## src/rtl/apb_uart_tx_sequencer_if.sv

```systemverilog
// APB bus bundle between the TX sequencer (master) and the UART register block (slave).
interface apb_uart_tx_sequencer_if;
  logic [31:0] paddr;
  logic        psel;
  logic        penable;
  logic        pwrite;
  logic [15:0] pwdata;
  logic [15:0] prdata;
  logic        pready;
  logic        pslverr;

  modport master (
    output paddr, psel, penable, pwrite, pwdata,
    input  prdata, pready, pslverr
  );

  modport slave (
    input  paddr, psel, penable, pwrite, pwdata,
    output prdata, pready, pslverr
  );
endinterface

```

## src/rtl/apb_uart_tx_sequencer.sv

```systemverilog
// Drains a byte stream into the APB UART: each byte is a STATUS poll followed by a
// WRITE_DATA transfer; BAUD_RATE writes are issued on request and take priority.
module apb_uart_tx_sequencer #(
  parameter logic [11:0] BASE_ADDR  = 12'h600,
  parameter int unsigned FIFO_DEPTH = 8,
  parameter int unsigned POLL_LIMIT = 255
) (
  input  logic                        pclk,
  input  logic                        preset_n,
  input  logic                        in_valid,
  input  logic [7:0]                  in_data,
  output logic                        in_ready,
  input  logic [15:0]                 cfg_baud,
  input  logic                        cfg_load,
  input  logic                        err_clr,
  apb_uart_tx_sequencer_if.master     apb,
  output logic                        busy,
  output logic [$clog2(FIFO_DEPTH):0] fifo_count,
  output logic                        err_slv,
  output logic                        err_timeout
);

  localparam int unsigned AW = $clog2(FIFO_DEPTH);
  localparam int unsigned CW = AW + 1;
  localparam logic [31:0] ADDR_DATA = {20'h0, BASE_ADDR};
  localparam logic [31:0] ADDR_BAUD = {20'h0, BASE_ADDR + 12'h4};
  localparam logic [31:0] ADDR_STAT = {20'h0, BASE_ADDR + 12'h6};

  typedef enum logic [2:0] {
    IDLE, B_SETUP, B_ACCESS, P_SETUP, P_ACCESS, W_SETUP, W_ACCESS
  } state_e;

  state_e         state_q, state_d;
  logic [7:0]     mem [FIFO_DEPTH];
  logic [AW-1:0]  wr_ptr, rd_ptr;
  logic [CW-1:0]  count_q;
  logic           push, pop;
  logic           baud_pend, baud_done;
  logic [15:0]    baud_reg;
  logic           wr_pend_q, wr_pend_d;
  logic [15:0]    poll_cnt_q, poll_cnt_d;
  logic           set_slv, set_to;
  logic           psel_q, penable_q, pwrite_q;
  logic           psel_d, penable_d, pwrite_d;
  logic [31:0]    paddr_q, paddr_d;
  logic [15:0]    pwdata_q, pwdata_d;
  logic           unused_prdata;

  assign unused_prdata = ^apb.prdata[15:1];

  assign push       = in_valid && in_ready;
  assign in_ready   = (count_q != CW'(FIFO_DEPTH));
  assign fifo_count = count_q;
  assign busy       = (state_q != IDLE) || (count_q != '0) || baud_pend;

  assign apb.psel    = psel_q;
  assign apb.penable = penable_q;
  assign apb.pwrite  = pwrite_q;
  assign apb.paddr   = paddr_q;
  assign apb.pwdata  = pwdata_q;

  // Next-state, FIFO pop / error set strobes and next APB output values.
  always_comb begin
    state_d    = state_q;
    wr_pend_d  = wr_pend_q;
    poll_cnt_d = poll_cnt_q;
    pop        = 1'b0;
    baud_done  = 1'b0;
    set_slv    = 1'b0;
    set_to     = 1'b0;
    psel_d     = 1'b0;
    penable_d  = 1'b0;
    pwrite_d   = 1'b0;
    paddr_d    = paddr_q;
    pwdata_d   = pwdata_q;

    case (state_q)
      IDLE: begin
        // A confirmed-idle poll is followed by its data write before anything else.
        if (wr_pend_q)             state_d = W_SETUP;
        else if (baud_pend)        state_d = B_SETUP;
        else if (count_q != '0)    state_d = P_SETUP;
      end
      B_SETUP: state_d = B_ACCESS;
      B_ACCESS: begin
        if (apb.pready) begin
          baud_done = 1'b1;
          set_slv   = apb.pslverr;
          state_d   = IDLE;
        end
      end
      P_SETUP: begin
        poll_cnt_d = poll_cnt_q + 16'd1;
        state_d    = P_ACCESS;
      end
      P_ACCESS: begin
        if (apb.pready) begin
          state_d = IDLE;
          if (apb.pslverr) begin
            set_slv    = 1'b1;
            pop        = 1'b1;
            poll_cnt_d = '0;
          end else if (!apb.prdata[0]) begin
            poll_cnt_d = '0;
            wr_pend_d  = 1'b1;
          end else if (poll_cnt_q == 16'(POLL_LIMIT)) begin
            set_to     = 1'b1;
            pop        = 1'b1;
            poll_cnt_d = '0;
          end
        end
      end
      W_SETUP: begin
        wr_pend_d = 1'b0;
        state_d   = W_ACCESS;
      end
      W_ACCESS: begin
        if (apb.pready) begin
          pop     = 1'b1;
          set_slv = apb.pslverr;
          state_d = IDLE;
        end
      end
      default: state_d = IDLE;
    endcase

    case (state_d)
      B_SETUP: begin
        psel_d   = 1'b1;
        pwrite_d = 1'b1;
        paddr_d  = ADDR_BAUD;
        pwdata_d = baud_reg;
      end
      B_ACCESS: begin
        psel_d    = 1'b1;
        penable_d = 1'b1;
        pwrite_d  = 1'b1;
      end
      P_SETUP: begin
        psel_d  = 1'b1;
        paddr_d = ADDR_STAT;
      end
      P_ACCESS: begin
        psel_d    = 1'b1;
        penable_d = 1'b1;
      end
      W_SETUP: begin
        psel_d   = 1'b1;
        pwrite_d = 1'b1;
        paddr_d  = ADDR_DATA;
        pwdata_d = {8'h00, mem[rd_ptr]};
      end
      W_ACCESS: begin
        psel_d    = 1'b1;
        penable_d = 1'b1;
        pwrite_d  = 1'b1;
      end
      default: ;
    endcase
  end

  // FSM state, APB output registers and per-byte bookkeeping.
  always_ff @(posedge pclk or negedge preset_n) begin
    if (!preset_n) begin
      state_q    <= IDLE;
      wr_pend_q  <= 1'b0;
      poll_cnt_q <= '0;
      psel_q     <= 1'b0;
      penable_q  <= 1'b0;
      pwrite_q   <= 1'b0;
      paddr_q    <= '0;
      pwdata_q   <= '0;
    end else begin
      state_q    <= state_d;
      wr_pend_q  <= wr_pend_d;
      poll_cnt_q <= poll_cnt_d;
      psel_q     <= psel_d;
      penable_q  <= penable_d;
      pwrite_q   <= pwrite_d;
      paddr_q    <= paddr_d;
      pwdata_q   <= pwdata_d;
    end
  end

  // Baud request: a load in the completing cycle keeps the request alive.
  always_ff @(posedge pclk or negedge preset_n) begin
    if (!preset_n) begin
      baud_pend <= 1'b0;
      baud_reg  <= '0;
    end else begin
      if (cfg_load)       baud_pend <= 1'b1;
      else if (baud_done) baud_pend <= 1'b0;
      if (cfg_load)       baud_reg  <= cfg_baud;
    end
  end

  // Sticky error flags; a new error outranks a simultaneous clear.
  always_ff @(posedge pclk or negedge preset_n) begin
    if (!preset_n) begin
      err_slv     <= 1'b0;
      err_timeout <= 1'b0;
    end else begin
      if (set_slv)      err_slv <= 1'b1;
      else if (err_clr) err_slv <= 1'b0;
      if (set_to)       err_timeout <= 1'b1;
      else if (err_clr) err_timeout <= 1'b0;
    end
  end

  // FIFO pointers and occupancy.
  always_ff @(posedge pclk or negedge preset_n) begin
    if (!preset_n) begin
      wr_ptr  <= '0;
      rd_ptr  <= '0;
      count_q <= '0;
    end else begin
      if (push) wr_ptr <= wr_ptr + AW'(1);
      if (pop)  rd_ptr <= rd_ptr + AW'(1);
      case ({push, pop})
        2'b10:   count_q <= count_q + CW'(1);
        2'b01:   count_q <= count_q - CW'(1);
        default: ;
      endcase
    end
  end

  // FIFO storage; contents need no reset since occupancy gates every read.
  always_ff @(posedge pclk) begin
    if (push) mem[wr_ptr] <= in_data;
  end

endmodule

```

## src/flat_wrapper.sv

```systemverilog
// flat-port wrapper written by rule: the top's interface ports become plain ports
module apb_uart_tx_sequencer_flat 
#(
  parameter logic [11:0] BASE_ADDR  = 12'h600,
  parameter int unsigned FIFO_DEPTH = 8,
  parameter int unsigned POLL_LIMIT = 255
)
  (pclk, preset_n, in_valid, in_data, in_ready, cfg_baud, cfg_load, err_clr, busy, fifo_count, err_slv, err_timeout, apb_paddr, apb_psel, apb_penable, apb_pwrite, apb_pwdata, apb_prdata, apb_pready, apb_pslverr);
  apb_uart_tx_sequencer_if apb_i ();
  input  logic pclk;
  input  logic preset_n;
  input  logic in_valid;
  input  logic [7:0] in_data;
  output logic in_ready;
  input  logic [15:0] cfg_baud;
  input  logic cfg_load;
  input  logic err_clr;
  output logic busy;
  output logic [$clog2(FIFO_DEPTH):0] fifo_count;
  output logic err_slv;
  output logic err_timeout;
  output wire logic [$bits(apb_i.paddr)-1:0] apb_paddr;
  output wire logic [$bits(apb_i.psel)-1:0] apb_psel;
  output wire logic [$bits(apb_i.penable)-1:0] apb_penable;
  output wire logic [$bits(apb_i.pwrite)-1:0] apb_pwrite;
  output wire logic [$bits(apb_i.pwdata)-1:0] apb_pwdata;
  input wire logic [$bits(apb_i.prdata)-1:0] apb_prdata;
  input wire logic [$bits(apb_i.pready)-1:0] apb_pready;
  input wire logic [$bits(apb_i.pslverr)-1:0] apb_pslverr;
  assign apb_paddr = apb_i.paddr;
  assign apb_psel = apb_i.psel;
  assign apb_penable = apb_i.penable;
  assign apb_pwrite = apb_i.pwrite;
  assign apb_pwdata = apb_i.pwdata;
  assign apb_i.prdata = apb_prdata;
  assign apb_i.pready = apb_pready;
  assign apb_i.pslverr = apb_pslverr;
  apb_uart_tx_sequencer #(.BASE_ADDR(BASE_ADDR), .FIFO_DEPTH(FIFO_DEPTH), .POLL_LIMIT(POLL_LIMIT)) u_core (.pclk(pclk), .preset_n(preset_n), .in_valid(in_valid), .in_data(in_data), .in_ready(in_ready), .cfg_baud(cfg_baud), .cfg_load(cfg_load), .err_clr(err_clr), .apb(apb_i), .busy(busy), .fifo_count(fifo_count), .err_slv(err_slv), .err_timeout(err_timeout));
endmodule
```

## config.mk

```make
export PLATFORM = asap7
export DESIGN_NAME = apb_uart_tx_sequencer_flat
export DESIGN_NICKNAME = d
export VERILOG_FILES = /design/src/rtl/apb_uart_tx_sequencer_if.sv /design/src/rtl/apb_uart_tx_sequencer.sv /design/src/flat_wrapper.sv
export SDC_FILE = /design/constraint.sdc
export NUM_CORES = 1
export LEC_CHECK = 0
export BUFFER_PORTS_ARGS = -buffer_cell BUFx4_ASAP7_75t_R
export CORE_UTILIZATION = 38
export CORNER = BC
export DETAILED_ROUTE_END_ITERATION = 6
export PLACE_DENSITY_LB_ADDON = 0.15
export SYNTH_ARGS = -nofsm -noshare
export SYNTH_HDL_FRONTEND = slang
export SYNTH_SLANG_ARGS = --single-unit
```

## constraint.sdc

```tcl
# times in ps, capacitances in fF
create_clock -name pclk -period 840 [get_ports pclk]
set_input_delay 168 -clock pclk [delete_from_list [all_inputs] [get_ports pclk]]
set_output_delay 168 -clock pclk [all_outputs]
set_load 2 [all_outputs]
```

## asap7_excerpts/config.mk

```make
# From asap7/config.mk (excerpt)
# The design's config.mk overrides what is set with ?=.
export DONT_USE_CELLS          = *x1p*_ASAP7* *xp*_ASAP7*
export DONT_USE_CELLS          += SDF* ICG*
export IO_PLACER_H             ?= M4
export IO_PLACER_V             ?= M5
export PLACE_DENSITY ?= 0.60
export MIN_ROUTING_LAYER       ?= M2
export MIN_CLK_ROUTING_LAYER   ?= M4
export MAX_ROUTING_LAYER       ?= M7
```

## asap7_excerpts/tech.lef

```lef
# From asap7/lef/asap7_tech_1x_201209.lef (excerpt)
LAYER M2
  TYPE ROUTING ;
  DIRECTION HORIZONTAL ;
  WIDTH 0.018 ;
  PITCH 0.045 0.036 ;
END M2
LAYER M3
  TYPE ROUTING ;
  DIRECTION VERTICAL ;
  PITCH 0.036 ;
  WIDTH 0.018 ;
END M3
LAYER M4
  TYPE ROUTING ;
  DIRECTION HORIZONTAL ;
  PITCH 0.048 ;
  WIDTH 0.024 ;
END M4
LAYER M5
  TYPE ROUTING ;
  DIRECTION VERTICAL ;
  PITCH 0.048 ;
  WIDTH 0.024 ;
END M5
LAYER M6
  TYPE ROUTING ;
  DIRECTION HORIZONTAL ;
  PITCH 0.064 ;
  WIDTH 0.032 ;
END M6
LAYER M7
  TYPE ROUTING ;
  DIRECTION VERTICAL ;
  PITCH 0.064 ;
  WIDTH 0.032 ;
  TYPE ROUTING ;
  DIRECTION VERTICAL ;
END M7
# From asap7/lef/asap7sc7p5t_28_R_1x_220121a.lef (excerpt)
SITE asap7sc7p5t
  CLASS CORE ;
  SIZE 0.054 BY 0.270 ;
END asap7sc7p5t
```

## asap7_excerpts/setRC.tcl

```tcl
# From asap7/setRC.tcl (excerpt)
# Resistance in kohm and capacitance in fF, per um of wire. Final timing uses extracted values instead.
set_layer_rc -layer M2 -resistance 4.62311E-02 -capacitance 1.84542E-01
set_layer_rc -layer M3 -resistance 3.63251E-02 -capacitance 1.53955E-01
set_layer_rc -layer M4 -resistance 2.03083E-02 -capacitance 1.89434E-01
set_layer_rc -layer M5 -resistance 1.93005E-02 -capacitance 1.71593E-01
set_layer_rc -layer M6 -resistance 1.18619E-02 -capacitance 1.76146E-01
set_layer_rc -layer M7 -resistance 1.25311E-02 -capacitance 1.47030E-01
set_wire_rc -signal -resistance 3.23151E-02 -capacitance 1.73323E-01
set_wire_rc -clock -resistance 5.13971E-02 -capacitance 1.44549E-01
```

## asap7_excerpts/cells.lib

```liberty
/* An excerpt, not the whole library; the values are those that the flow read. Cells: for some kinds
   of gate, the type with the most instances after synthesis (run 1). It also covers part of the
   worst setup path after synthesis (run 1). Delay tables are given for some arcs of that path. Of
   an arc's conditions, only those that set its delay on the path are kept. All files have the units
   and conditions of the first. Other cells, attributes and tables are omitted. */
/* asap7/lib/NLDM/asap7sc7p5t_AO_RVT_FF_nldm_211120.lib.gz */
library (asap7sc7p5t_AO_RVT_FF_nldm_211120) {
  delay_model : table_lookup;
  capacitive_load_unit (1,ff);
  leakage_power_unit : "1pW";
  time_unit : "1ps";
  voltage_unit : "1V";
  nom_temperature : 0;
  nom_voltage : 0.77;
  operating_conditions (PVT_0P77V_0C) {
    process : 1;
    temperature : 0;
    voltage : 0.77;
  }
  lu_table_template (delay_template_7x7_x1) {
    variable_1 : input_net_transition;
    variable_2 : total_output_net_capacitance;
  }
  cell (AO21x1_ASAP7_75t_R) {
    area : 0.08748;
    leakage_power () {
      value : 82.0151;
    }
    pin (Y) {
      direction : output;
      function : "(A1 * A2) + (B)";
      max_capacitance : 46.08;
    }
    pin (A1) {
      direction : input;
      capacitance : 0.620008;
    }
    pin (A2) {
      direction : input;
      capacitance : 0.634173;
    }
    pin (B) {
      direction : input;
      capacitance : 0.634463;
    }
  }
  cell (AO32x1_ASAP7_75t_R) {
    area : 0.11664;
    pin (Y) {
      direction : output;
      function : "(A1 * A2 * A3) + (B1 * B2)";
      max_capacitance : 46.08;
      timing () {
        related_pin : "B1";
        timing_sense : positive_unate;
        timing_type : combinational;
        when : "(A1 * A2 * !A3 * B2)";
        cell_fall (delay_template_7x7_x1) {
          index_1 ("5, 10, 20, 40, 80, 160, 320");
          index_2 ("0.72, 1.44, 2.88, 5.76, 11.52, 23.04, 46.08");
          values ( \
            "20.4311, 22.8672, 26.9813, 34.2047, 47.7823, 74.5091, 127.778", \
            "21.7358, 24.1981, 28.2935, 35.5309, 49.246, 76.0279, 129.189", \
            "24.8288, 27.2882, 31.3918, 38.6224, 52.2171, 78.9427, 132.216", \
            "30.4874, 32.9445, 36.994, 44.3208, 57.8847, 84.6183, 137.905", \
            "38.0881, 40.7153, 44.9791, 52.3462, 66.1005, 92.9398, 146.157", \
            "49.0843, 51.9685, 56.4631, 63.9756, 77.723, 104.491, 158.068", \
            "64.5204, 67.8413, 72.8193, 80.6986, 94.5604, 121.354, 174.719" \
          );
        }
      }
    }
    pin (A1) {
      direction : input;
      capacitance : 0.555933;
    }
    pin (A2) {
      direction : input;
      capacitance : 0.469737;
    }
    pin (A3) {
      direction : input;
      capacitance : 0.517448;
    }
    pin (B1) {
      direction : input;
      capacitance : 0.485909;
    }
    pin (B2) {
      direction : input;
      capacitance : 0.443089;
    }
  }
}
/* asap7/lib/NLDM/asap7sc7p5t_INVBUF_RVT_FF_nldm_220122.lib.gz */
library (asap7sc7p5t_INVBUF_RVT_FF_nldm_211120) {
  cell (BUFx2_ASAP7_75t_R) {
    area : 0.0729;
    leakage_power () {
      value : 86.9786;
    }
    pin (Y) {
      direction : output;
      function : "A";
      max_capacitance : 92.16;
    }
    pin (A) {
      direction : input;
      capacitance : 0.577042;
    }
  }
  cell (INVx1_ASAP7_75t_R) {
    area : 0.04374;
    leakage_power () {
      value : 32.6162;
    }
    pin (Y) {
      direction : output;
      function : "!A";
      max_capacitance : 46.08;
    }
    pin (A) {
      direction : input;
      capacitance : 0.683716;
    }
  }
}
/* asap7/lib/NLDM/asap7sc7p5t_OA_RVT_FF_nldm_211120.lib.gz */
library (asap7sc7p5t_OA_RVT_FF_nldm_211120) {
  lu_table_template (delay_template_7x7_x1) {
    variable_1 : input_net_transition;
    variable_2 : total_output_net_capacitance;
  }
  cell (OA211x2_ASAP7_75t_R) {
    area : 0.11664;
    pin (Y) {
      direction : output;
      function : "(A1 * B * C) + (A2 * B * C)";
      max_capacitance : 92.16;
      timing () {
        related_pin : "A2";
        timing_sense : positive_unate;
        timing_type : combinational;
        cell_fall (delay_template_7x7_x1) {
          index_1 ("5, 10, 20, 40, 80, 160, 320");
          index_2 ("1.44, 2.88, 5.76, 11.52, 23.04, 46.08, 92.16");
          values ( \
            "22.2619, 25.0591, 29.6048, 37.3094, 51.3001, 78.3218, 131.979", \
            "23.5575, 26.3436, 30.8953, 38.6125, 52.609, 79.6357, 133.335", \
            "26.6167, 29.4031, 33.9049, 41.622, 55.6125, 82.6471, 136.315", \
            "32.2548, 35.0184, 39.5436, 47.3294, 61.2242, 88.2751, 141.917", \
            "40.6716, 43.6046, 48.3554, 56.2732, 70.4795, 97.5142, 151.143", \
            "52.8442, 56.0481, 61.1071, 69.2472, 83.2346, 110.642, 164.012", \
            "70.808, 74.3536, 79.8881, 88.4913, 102.952, 129.892, 183.625" \
          );
        }
      }
    }
    pin (A1) {
      direction : input;
      capacitance : 0.541166;
    }
    pin (A2) {
      direction : input;
      capacitance : 0.570419;
    }
    pin (B) {
      direction : input;
      capacitance : 0.437017;
    }
    pin (C) {
      direction : input;
      capacitance : 0.447261;
    }
  }
}
/* asap7/lib/NLDM/asap7sc7p5t_SIMPLE_RVT_FF_nldm_211120.lib.gz */
library (asap7sc7p5t_SIMPLE_RVT_FF_nldm_250407) {
  lu_table_template (delay_template_7x7) {
    variable_1 : input_net_transition;
    variable_2 : total_output_net_capacitance;
  }
  cell (NAND2x1_ASAP7_75t_R) {
    area : 0.08748;
    pin (Y) {
      direction : output;
      function : "(!A) + (!B)";
      max_capacitance : 46.08;
      timing () {
        related_pin : "B";
        timing_sense : negative_unate;
        timing_type : combinational;
        cell_fall (delay_template_7x7) {
          index_1 ("5, 10, 20, 40, 80, 160, 320");
          index_2 ("0.72, 1.44, 2.88, 5.76, 11.52, 23.04, 46.08");
          values ( \
            "5.07962, 6.60964, 9.56679, 15.401, 26.994, 50.1675, 96.4414", \
            "6.2146, 8.04685, 11.0664, 16.9149, 28.5445, 51.6913, 98.0291", \
            "7.52647, 9.95867, 13.8238, 19.9753, 31.6101, 54.7895, 101.113", \
            "9.01385, 12.2779, 17.3905, 25.3686, 37.7962, 60.9974, 107.375", \
            "10.4924, 14.7092, 21.5665, 32.2384, 48.427, 73.4517, 119.847", \
            "11.2839, 16.9624, 26.0131, 40.2937, 61.8858, 94.5008, 144.766", \
            "10.0819, 17.6799, 29.8127, 48.5209, 77.6413, 121.129, 186.739" \
          );
        }
      }
    }
    pin (A) {
      direction : input;
      capacitance : 1.07898;
    }
    pin (B) {
      direction : input;
      capacitance : 1.08055;
    }
  }
}
```

Use of the excerpt's cells after synthesis (run 1)
- instances and area (library cell ; number ; area (µm²)):
    INVx1 ; 88 ; 3.849
    AO21x1 ; 73 ; 6.386
    BUFx2 ; 72 ; 5.249
    NAND2x1 ; 58 ; 5.074
    OA211x2 ; 36 ; 4.199
    AO32x1 ; 2 ; 0.233
    types not in the excerpt (35) ; 416 ; 74.708
    total ; 745 ; 99.698

Worst setup path after synthesis (run 1), arc by arc
OpenSTA, ideal clock, no wires.
- kind: input -> register
- input arrival: 168.0 ps
- arc by arc (library cell ; timing arc ; transitions ; input slew (ps) ; fanout ; load capacitance (fF) ; cell delay (ps)):
    OA211x2 ; A2 -> Y ; fall -> fall ; 0.0 ; 1 ; 0.58 ; 19.3
    BUFx2 ; A -> Y ; fall -> fall ; 9.1 ; 7 ; 5.11 ; 19.9
    AO32x1 ; B1 -> Y ; fall -> fall ; 15.7 ; 1 ; 0.58 ; 23.0
    BUFx2 ; A -> Y ; fall -> fall ; 8.1 ; 8 ; 6.25 ; 21.0
    AND2x2 ; B -> Y ; fall -> fall ; 18.5 ; 1 ; 1.65 ; 18.6
    FAx1 ; CI -> CON ; fall -> rise ; 7.9 ; 6 ; 4.66 ; 35.1
    NAND2x1 ; B -> Y ; rise -> fall ; 69.1 ; 1 ; 0.56 ; 9.2
    OR5x1 ; E -> Y ; fall -> fall ; 14.9 ; 1 ; 0.63 ; 32.7
    OA21x2 ; B -> Y ; fall -> fall ; 10.8 ; 1 ; 0.52 ; 13.1
    AO221x1 ; A1 -> Y ; fall -> fall ; 5.8 ; 1 ; 0.62 ; 20.3
- data arrival time: 380.1 ps
- data required time: 834.3 ps
- setup slack: 454.2 ps

==> flow_results.org, run 1 <==
** Global route
- For this run, the total global-route usage over all layers was measured as 0.0727.
- For this run the aggregate overflow at the end of global routing stands at 0.
- The via count of the first global-routing pass is around 6k.
- Global-route wire length before repair :: between 3000 and 4000 um
- Entering global routing, the biggest net connects slightly above 70 pins.

** Detailed routing
- The detail route stage leaves a number of antenna-violating nets equal to 0.
- For this run, design rule violations remaining after detail routing come to 0.
- Vias per cell :: 6.91
- Detailed router's first-iteration violation count :: between 100 and 150
- Post-Route WL :: 1990 um
- Dividing the detail-routed wire length by the instance count gives approximately 2 um.
- The first detailed-routing pass took 4 iterations.
- For this block, the via count after detailed routing is approximately 6.7k.

** Placement
- Placement-stage worst setup slack :: approximately 430 ps
- Number of placed cells counting well taps :: ~940
- Routability congestion estimate from global placement :: approximately 0.55
- Total cell area at the placement stage :: ~110 sq um
- The HPWL after detailed placement is 1330 um.
- Count of port buffers added during placement :: slightly above 60

** Synthesis
- Flops & latches, synth :: about 140
- Top FF cell, synth :: DFFASRHQNx1
- Each instance of the synthesized netlist takes up on average roughly 0.13 sq um.
- Mapped Cells :: 745
- Of the synthesized area, sequential elements account for 0.457.
- For this run, the number of Yosys warnings is 1.
- Synthesis instantiated 41 different standard cells from the library.
- In this run the cell area of the synthesized design comes to 99.7 sq um.
- In the synthesized netlist the async set-or-reset flop fraction comes to 0.526.

** Floorplan
- Height of the die :: ~18 um
- After floorplanning, the core was divided into slightly below 60 placement rows.
- Starting Density :: 0.388
- Area of the die :: between 300 and 400 sq um
- Total core area :: ~260 sq um
- Chip width :: 18.2 um
- During I/O placement, the number of pins put on the boundary was 106.

** Clock tree
- Number of cells upsized or downsized after cts :: 0
- Worst-skew pair later-pin latency :: ~63 ps
- Buffers inserted to repair hold after CTS numbered 0.
- The H-tree generated during clock tree synthesis spans 4 levels.
- Clock Pin Slew Worst Setup and Hold Paths :: roughly 14 ps
- Clock root cell :: BUFx4
- The tree built by TritonCTS fans out to around 140 sinks.
- In this run, CTS created clock tree buffers numbering 17.
- Clock tree from TritonCTS :: done
- Post-CTS timing repair inserted 0 buffers for setup.
- Maximum root-to-sink buffer count :: 2

** STA
- Worst-case headroom to the max-slew limit :: 0.319
- Tmin final :: slightly below 400 ps
- In the finished design, the share of the clock period the worst path needs comes to 0.467.
- Achievable frequency :: between 2000 and 3000 MHz
- After routing, the total negative slack on setup checks comes to 0 ps.
- Number of setup violations in the final report :: 0
- The count of final max-slew check failures was 0.
- At the pin with the least slew margin, the transition time is roughly 220 ps.
- Final worst hold slack :: ~36 ps
- Clock tree skew after final layout :: about 4.5 ps
- Number of hold violations in the final report :: 0
- After layout, the worst setup slack is around 450 ps.
- Setup repair after global routing left no endpoint under its margin.

** Worst setup path
- The critical path crosses 4 cells after its start point.
- Broken down by cell family, the worst path's largest delay share belongs to simple AND/OR/NAND/NOR gates.
- The worst setup path is of the flip-flop to output port kind.
- In this run the worst path has a maximum fanout of 9.
- The worst setup path is launched from a flip-flop.
- Depth of the worst register-to-register path :: 8
- Together, buffers and inverters on the worst path number 1.
- The signal on the critical path passes through AND2x2 > NAND2x1 > OR4x1 > BUFx4.
- The slowest stage of the critical path belongs to the cell DFFASRHQNx1.
- For the worst setup path, the data required time is about 670 ps.
- For the worst setup path, the data arrival time is between 200 and 250 ps.
- Endpoint type of the worst setup path :: output port
- On the worst path, the slowest cell contributes a delay of about 65 ps.

** Cells and area
- The area growth from synthesis to layout is 14.4%.
- The library cells used most frequently in the layout, excluding fill and tap cells, are INVx1, AO21x1, DFFASRHQNx1, TIEHIx1, NOR2x1.
- Fraction of final layout cells sized beyond drive strength 1 :: 0.231
- Post-route cell area :: about 110 sq um
- The register with the most flip-flops in the layout has 64 of them.
- The net count of the finished layout is 892.
- Largest Register :: u_core.mem
- For this run, the share of the core covered by cells in the final layout is 0.443.
- Final Non-Filler Cells :: between 900 and 1k
- Inserted Diodes :: 0
- Leading cell type in the layout, fill and taps excluded :: INVx1

** Pwr
- Power spread over the standard cell area amounts to 11800 nW/um^2.
- The analysis attributes to cell leakage a power of ~60 nW.
- Total power draw :: 1.34 mW
- IR analysis of the VDD net gives a maximum drop of between 4 and 5 mV.

** Worst hold path
- The worst hold path belongs to the class flip-flop to flip-flop.
- Along the worst hold path, the cell count comes to 1.

** Status
- Run status :: completed

** Flow run
- Max-cap violations in this run came to 0.
[logic make-up (layout without fill, tap and decap cells)]
| group | after synthesis | count (layout) | synth area share |
|---|---|---|---|
| buffers and inverters | 169 | 184 | 0.103 |
| other | 2 | 99 | 0.000877 |
| AND/OR/NAND/NOR | 240 | 240 | 0.218 |
| AO/OA/AOI/OAI | 193 | 193 | 0.210 |
| flip-flops | 135 | 135 | 0.457 |
| adder cells (fa/ha/maj) | 1 | 1 | 0.00205 |
| XOR/XNOR | 5 | 5 | 0.00804 |
[worst reg2reg max path, stage by stage (launching register included)]
cell and delay [ps]:
DFFASRHQNx1 76, OA211x2 57, AO32x1 46, AND2x2 26, FAx1 39, NAND2x1 11
OR5x1 33, OA21x2 13, AO221x1 21
[cell usage after synthesis, drive strengths merged, types with 10 or more instances]
cell type  instances  area [sq um]
OR4               19          1.95
INV               89          3.92
AND4              10          1.02
DFFASRHQN         71          26.9
OR3               37          3.28
BUF               80          6.39
NOR2              69          6.04
AND2              17          1.49
AND3              20          1.75
DFFHQN            64          18.7
OAI21             19          2.22
NAND2             58          5.07
OA21              27          2.76
OA211             36          4.20
AO21              73          6.39
[worst paths after layout]
path	from	endpoint	slack, ps
max	u_core.state_q[2]	busy	448
min	u_core.baud_reg[14]	u_core.apb.pwdata[14]	36
max reg2reg	u_core.state_q[0]	u_core.fifo_count[2]	511
min reg2reg	u_core.baud_reg[14]	u_core.apb.pwdata[14]	36
max in group asynchronous	preset_n	u_core.baud_reg[6]	661
min in group asynchronous	preset_n	u_core.poll_cnt_q[5]	121
[report_power, final]
part	leakage, nW	internal [mW]	total (mW)	switching (mW)
Combinational	35.8	0.290	0.551	0.261
Sequential	17.8	0.402	0.500	0.0974
Clock	5.65	0.174	0.292	0.118
[per-layer routing]
| layer | part of all wire | GRT usage | wire length [um] | vias up |
|---|---|---|---|---|
| M4 | 0.077 | 0.0234 | 153 | 70 |
| M5 | 0.029 | 0.0192 | 57 | 0 |
| M1 | - | - | - | 2568 |
| M6 | 0 | 0 | 0 | 0 |
| M7 | 0 | 0 | 0 | - |
| M3 | 0.50 | 0.147 | 988 | 346 |
| M2 | 0.40 | 0.165 | 786 | 3756 |
[final cells by class]
type	count	area, sq um
Clock buffer	21	4.80
Tap cell	118	3.44
Timing Repair Buffer	63	6.42
Tie cell	99	4.33
Fill cell	1300	143
Sequential cell	135	45.6
Clock inverter	11	1.84
Multi-Input combinational cell	439	43.7
Inverter	89	3.92
Note: power is estimated with default switching activity, not from simulation.
==> run 2, diff against run 1 <==
==> constraint.sdc (replaced) <==
# times in ps, capacitances in fF
create_clock -name pclk -period 400 [get_ports pclk]
set_input_delay 80 -clock pclk [delete_from_list [all_inputs] [get_ports pclk]]
set_output_delay 80 -clock pclk [all_outputs]
set_load 2 [all_outputs]
==> flow_results.org, run 2 (synthesized netlist as in run 1, its figures left out) <==
** Worst setup path
- Biggest cell delay along the critical path :: 61 ps (was 65 ps)
- Count of buffer and inverter cells on the critical path :: 1 (unchanged)
- Critical-path maximum fanout :: 9 (unchanged)
- Critical path class :: flip-flop to flip-flop (was flip-flop to output port)
- Register-to-register path setup slack :: 82 ps (was 511 ps)
- Sort of element at the start of the critical path :: flip-flop (unchanged)
- Worst path arrival time :: 374 ps (was 224 ps)
- Largest delay share family, worst path :: compound AO/OA/AOI/OAI gates (was simple AND/OR/NAND/NOR gates)
- The kind of capture point of the worst setup path is a flip-flop (was output port).
- The endpoint required time on the critical path is 456 ps (was 672 ps).
- The cell type of the slowest stage on the worst timing path was DFFASRHQNx1 (unchanged).
- Crit path cell chain: INVx1 > OA211x2 > AO32x1 > AND2x2 > FAx1 > NAND2x1 > OR5x1 > OA21x2 > AO221x1 (was AND2x2 > NAND2x1 > OR4x1 > BUFx4).

** Detailed routing
- Total M3 wirelength after detailed routing :: 1010 um (was 988 um)
- Routed len/inst :: 2.03 um (was 2.04 um)
- The first-pass iteration count of the detailed router came to 6 (was 4).
- The routed length on M2 came to 784 um (was 786 um).
- The total wire length is 1990 um (about the same).
- The top routing layer in use was M5 (unchanged).
- The via density per instance came to 6.86 (was 6.91).
- Number of vias in the routed layout :: 6705 (was 6740)
- The remaining routing DRC violations was 0 (unchanged).
- The detailed-routed wire length on M4 was 137 um (was 153 um).
- Detailed router's first-iteration violation count :: 140 (was 148)
- Remaining number of nets flagged by the antenna check after routing :: 0 (unchanged)

** Pwr
- The power per cell area was 24800 nW/um^2 (was 11800 nW/um^2).
- Leak :: 59.8 nW (was 59.3 nW)
- The switching share of total power was 0.349 (was 0.355).
- The sequential share of power came to 0.370 (was 0.372).
- Switching Power :: 0.986 mW (was 0.476 mW)
- The fraction of power consumed by the clock network was 0.224 (was 0.218).
- Worst IR drop on VDD :: 7.95 mV (was 4.50 mV)
- The internal cell power is 1.84 mW (was 0.866 mW).
- The combinational group share of total power came to 0.406 (was 0.410).

** STA
- Worst-case headroom to the max-slew limit :: 0.438 (was 0.319)
- Achievable frequency :: between 3000 and 4000 MHz
- Share of the clock period used by the worst path after layout :: 0.794
- The number of setup violations in the final report came to 0 (unchanged).
- The count of final max-slew check failures came to 0 (unchanged).
- The slew at the pin closest to its max-slew limit is 180 ps (was 218 ps).
- The number of failing hold endpoints at the final stage came to 0 (unchanged).
- Setup TNS :: 0 ps (unchanged)
- The worst path in the final design needs a cycle of between 300 and 400 ps, including I/O delays and setup.
- The worst clock skew was 3.92 ps (was 4.46 ps).
- RSZ-0062 raised after global routing: false (unchanged).

** Clock tree
- Number of hold-repair buffers added at the cts stage :: 0 (unchanged)
- Worst-skew pair later-pin latency :: 63 ps (about the same)
- The number of buffers between clock root and the deepest sink was 2 (unchanged).
- CTS buffer count :: 17 (unchanged)
- Clock Pin Slew Worst Setup and Hold Paths :: 12 ps (was 14 ps)
- Clock tree from TritonCTS :: done (unchanged)
- Number of cells upsized or downsized after cts :: 0 (unchanged)
- The total setup buffers inserted after CTS is 0 (unchanged).
- H-tree depth :: 4 (unchanged)
- Num Clock Sinks :: 135 (unchanged)
- Clock root cell :: BUFx4 (unchanged)

** Floorplan
- The count of boundary I/O pins was 106 (unchanged).
- The effective utilization at floorplan is 0.388 (unchanged).
- Area of the die :: 331 sq um (unchanged)
- The standard-cell row count came to 59 (unchanged).
- The chip width is 18.2 um (unchanged).
- Total core area :: 257 sq um (unchanged)
- The vertical extent of the die was 18.2 um (unchanged).

** Global route
- Largest net degree at the start of global routing :: 72 (unchanged)
- The combined global-route utilization of all metal layers came to 0.0746 (was 0.0727).
- Global-route wire length before repair :: 3150 um (was 3070 um)
- Via count of the first global-routing pass :: 6331 (was 6154)
- The total congestion overflow is 0 (unchanged).

** Cells and area
- Top library cells by usage in the layout, fill and taps aside: INVx1, AO21x1, DFFASRHQNx1, TIEHIx1, NOR2x1 (unchanged).
- The layout overhead on the synthesized area is 14.5% (was 14.4%).
- Flip-flop count of the largest register, all copies and words added :: 64 (unchanged)
- The share of post-route cells with drive strength above 1 came to 0.234 (was 0.231).
- Inserted Diodes :: 0 (unchanged)
- Util after Layout :: 0.444 (was 0.443)
- Leading cell type in the layout, fill and taps excluded :: INVx1 (unchanged)
- Largest Register :: u_core.mem (unchanged)
- The number of nets at the end of the flow came to 895 (was 892).

** Status
- Run status: completed (unchanged).

** Flow run
- The total of max-cap violations came to 0 (unchanged).

** Placement
- Routability congestion estimate from global placement :: 0.548 (was 0.549)
- Half-perimeter wire length of the detailed placement result :: 1360 um (was 1330 um)
- Count of port buffers added during placement :: 62 (unchanged)

** Worst hold path
- The class of the tightest hold or removal check is input port to flip-flop (was flip-flop to flip-flop).
run 2: cell types whose count changed in the layout (fill, tap and decap cells not counted), sizes merged:
cell / change
BUF: +6
INV: -1
CKINVDC: -2
run 2: worst paths after layout:
check                      cells after the start                     to                start
hold / removal                                 2         u_core.err_slv              err_clr
setup reg to reg                               9   u_core.fifo_count[2]    u_core.state_q[1]
hold reg to reg                                1  u_core.apb.pwdata[12]  u_core.baud_reg[12]
setup / recovery                               9   u_core.fifo_count[2]    u_core.state_q[1]
min in group asynchronous                      1   u_core.poll_cnt_q[2]             preset_n
max in group asynchronous                      1  u_core.apb.pwdata[15]             preset_n
run 2: worst register-to-register path, stage delays in order, from the launching register on:
cell         delay [ps]
DFFASRHQNx1          61
INVx1                27
OA211x2              36
AO32x1               45
AND2x2               26
FAx1                 39
NAND2x1              10
OR5x1                33
OA21x2               13
AO221x1              21
run 2: metal layers:
metal	track usage	vias up
M1	-	2574
M2	0.166	3748
M3	0.153	310
M4	0.0240	73
M5	0.0210	0
M6	0	0
M7	0	-
run 2: area by class of cell:
class	instances	area (sq um)
flip-flops and latches	135	45.6
tie cells	99	4.33
multi-input cells	439	43.7
repair buffers	66	6.68
well taps	118	3.44
inverters	89	3.92
clock inverters	8	1.05
clock buffers	24	5.42
fillers	1278	143
run 2: stage by stage:
step | instance area (sq um) | cells | worst slack [ps] | total power, mW | hold WS (ps)
6_report | 114 | 978 | 82.3 | 2.83 | 27.0
5_1_grt | 114 | 978 | 74.5 | 2.93 | 24.7
4_1_cts | 114 | 978 | 86.9 | 2.84 | 25.6
3_5_place_dp | 108 | 946 | 82.5 | 2.21 | 37.5
3_3_place_gp | 108 | 946 | 84.7 | 2.19 | 37.8
2_1_floorplan | 104 | 842 | 102 | 2.04 | 36.0
run 2: power groups by stage:
stage,logic (mW),registers [mW],clock network (mW)
final,1.15,1.05,0.634
after global placement,1.13,1.06,0
after global routing,1.21,1.06,0.658
after detailed placement,1.15,1.06,0
after floorplan,1.02,1.01,0
after CTS,1.15,1.05,0.642
==> run 3, diff against run 2 <==
==> constraint.sdc (replaced) <==
# times in ps, capacitances in fF
create_clock -name pclk -period 290 [get_ports pclk]
set_input_delay 58 -clock pclk [delete_from_list [all_inputs] [get_ports pclk]]
set_output_delay 58 -clock pclk [all_outputs]
set_load 2 [all_outputs]
==> flow_results.org, run 3 (synthesized netlist as in run 1, its figures left out) <==
** Global route
- Aggregate global-route resource usage :: 0.0727 (was 0.0746)
- Total global routing overflow :: 0 (unchanged)
- Via count of the first global-routing pass :: 6171 (was 6331)
- Global-route wire length before repair :: 3060 um (was 3150 um)
- Largest net degree at the start of global routing :: 72 (unchanged)

** Detailed routing
- Post-route M2 wirelength :: 769 um (was 784 um)
- The via density per instance came to 6.77 (was 6.86).
- The detailed-routed wire length on M4 came to 151 um (was 137 um).
- Remaining number of nets flagged by the antenna check after routing :: 0 (unchanged)
- Detailed router's first-iteration violation count :: 125 (was 140)
- Post-Route WL :: 1950 um (was 1990 um)
- Total M3 wirelength after detailed routing :: 962 um (was 1010 um)
- Routed len/inst :: 1.96 um (was 2.03 um)
- The detailed-route via count was 6713 (was 6705).
- The first-pass iteration count of the detailed router is 4 (was 6).
- The remaining routing DRC violations came to 0 (unchanged).

** STA
- Worst-case headroom to the max-slew limit :: 0.476 (was 0.438)
- RSZ-0062 raised after global routing :: false (unchanged)
- Share of the clock period used by the worst path after layout :: 0.967
- The setup total negative slack came to 0 ps (unchanged).
- Final worst hold slack :: 3.84 ps (was 27.0 ps)
- The worst clock skew was 5.29 ps (was 3.92 ps).
- Final Max Slew Viols :: 0 (unchanged)
- Transition time of the tightest slew-check pin :: 168 ps (was 180 ps)
- The number of failing hold endpoints at the final stage is 0 (unchanged).
- Number of setup violations in the final report :: 0 (unchanged)
- Derived from the worst setup path, the maximum achievable clock frequency is approximately 3600 MHz.
- Tmin final :: roughly 280 ps

** Clock tree
- H-tree depth :: 4 (unchanged)
- Num Clock Sinks :: 135 (unchanged)
- The number of buffers between clock root and the deepest sink is 2 (unchanged).
- Clock tree from TritonCTS :: done (unchanged)
- The count of hold-fix buffers inserted at cts was 0 (unchanged).
- The number of CTS-inserted buffers came to 17 (unchanged).
- Clock root cell :: BUFx4 (unchanged)
- The source-to-sink clock delay at the later pin of the worst-skew pair is 65 ps (was 63 ps).
- Post-CTS Repair Setup Buffers :: 0 (unchanged)
- Clock Pin Slew Worst Setup and Hold Paths :: 15 ps (was 12 ps)
- Number of cells upsized or downsized after cts :: 0 (unchanged)

** Worst hold path
- The terminating pin of the worst hold path is u_core.err_slv (unchanged).
- The worst hold path depth was 2 (unchanged).
- The hold path startpoint is err_clr (unchanged).
- Worst Hold Class :: input port to flip-flop (unchanged)

** Floorplan
- Total core area :: 257 sq um (unchanged)
- The effective utilization at floorplan came to 0.388 (unchanged).
- The count of boundary I/O pins is 106 (unchanged).
- Core Rows :: 59 (unchanged)
- Chip width :: 18.2 um (unchanged)
- Area of the die :: 331 sq um (unchanged)
- Height of the die :: 18.2 um (unchanged)

** Worst setup path
- The launch instance of the worst register-to-register path was u_core.poll_cnt_q[4] (was u_core.state_q[1]).
- The classification of the worst setup path is flip-flop to output port (was flip-flop to flip-flop).
- The worst-case register-to-register setup slack came to 31 ps (was 82 ps).
- The largest fanout of any net on the critical path came to 8 (was 9).
- The worst reg2reg path endpoint was u_core.fifo_count[2] (unchanged).
- The count of buffering cells on the critical path with inverters included came to 2 (was 1).
- The length in cells of the worst reg-to-reg path was 9 (unchanged).
- The cell type of the slowest stage on the worst timing path is DFFASRHQNx1 (unchanged).
- The beginning of the critical path is u_core.state_q[2] (was u_core.state_q[1]).
- Endpoint type of the worst setup path :: output port (was flip-flop)
- Largest delay share family, worst path :: simple AND/OR/NAND/NOR gates (was compound AO/OA/AOI/OAI gates)
- Crit path cell chain: BUFx3 > AND2x2 > NAND2x1 > OR4x1 > BUFx4 (was INVx1 > OA211x2 > AO32x1 > AND2x2 > FAx1 > NAND2x1 > OR5x1 > OA21x2 > AO221x1).
- Crit path required time :: 232 ps (was 456 ps)
- The critical path startpoint category is a flip-flop (unchanged).
- The peak per-stage delay on the critical path is 48 ps (was 61 ps).
- The arrival time at the worst endpoint came to 222 ps (was 374 ps).

** Cells and area
- The number of flip-flops under the largest register name was 64 (unchanged).
- Multi-input gate area :: 43.7 sq um (unchanged)
- Post-route cell area :: 116 sq um (was 114 sq um)
- Inserted Diodes :: 0 (unchanged)
- Leading cell type in the layout, fill and taps excluded :: INVx1 (unchanged)
- Largest Register :: u_core.mem (unchanged)
- The layout overhead on the synthesized area is 16.7% (was 14.5%).
- The share of post-route cells with drive strength above 1 was 0.247 (was 0.234).
- Top library cells by usage in the layout, fill and taps aside: INVx1, AO21x1, DFFASRHQNx1, TIEHIx1, NOR2x1 (unchanged).
- The number of inserted filler cells in the final layout is 1261 (was 1278).
- The post-route non-filler standard cell count came to 992 (was 978).
- The number of nets at the end of the flow came to 909 (was 895).
- The register area came to 45.6 sq um (unchanged).

** Pwr
- The power per cell area came to 33100 nW/um^2 (was 24800 nW/um^2).
- The static power due to leakage was 60.7 nW (was 59.8 nW).
- Worst IR drop on VDD :: 11.4 mV (was 7.95 mV)

** Status
- Run status: completed (unchanged).

** Placement
- The HPWL reported at the end of detailed placement came to 1340 um (was 1360 um).
- The post-place instance area came to 109 sq um (was 108 sq um).
- Number of placed cells counting well taps :: 960 (was 946)
- Count of port buffers added during placement :: 62 (unchanged)
- Routability congestion estimate from global placement :: 0.545 (was 0.548)

** Flow run
- The total of max-cap violations came to 0 (unchanged).
==> run 3: how the worst max path moves through the flow <==
stage                     cells after the start              endpoint
after floorplan                              12  u_core.fifo_count[2]
after global placement                        9  u_core.fifo_count[2]
after detailed placement                      9  u_core.fifo_count[2]
after CTS                                     5                  busy
after global routing                          5                  busy
final                                         5                  busy
==> run 3: final cells by class <==
class	count	share of cell area
Multi-Input combinational cell	439	0.376
Timing Repair Buffer	80	0.0689
Sequential cell	135	0.392
Tie cell	99	0.0372
Clock buffer	18	0.0327
Tap cell	118	0.0296
Inverter	89	0.0338
Clock inverter	14	0.0301
==> run 3: routing by layer <==
layer | up-vias | global-route usage | part of all wire
M7 | - | 0 | 0
M6 | 0 | 0 | 0
M5 | 0 | 0.0203 | 0.032
M4 | 64 | 0.0240 | 0.078
M3 | 315 | 0.145 | 0.49
M2 | 3732 | 0.167 | 0.39
M1 | 2602 | - | -
==> run 3: per-stage QoR <==
stage / utilization / power (mW) / worst slack (ps)
after floorplan: - / 2.81 / 1.41
after global placement: 0.424 / 3.06 / 32.3
after detailed placement: 0.424 / 3.08 / 30.4
after CTS: 0.452 / 3.87 / 7.81
after global routing: 0.452 / 3.98 / 1.87
final: 0.452 / 3.85 / 9.70
==> run 3: report_power, final <==
part	total, mW	internal (mW)	leakage [nW]	switching [mW]
Clock	0.789	0.420	5.17	0.369
Combinational	1.65	0.855	37.6	0.791
Sequential	1.42	1.16	17.8	0.253
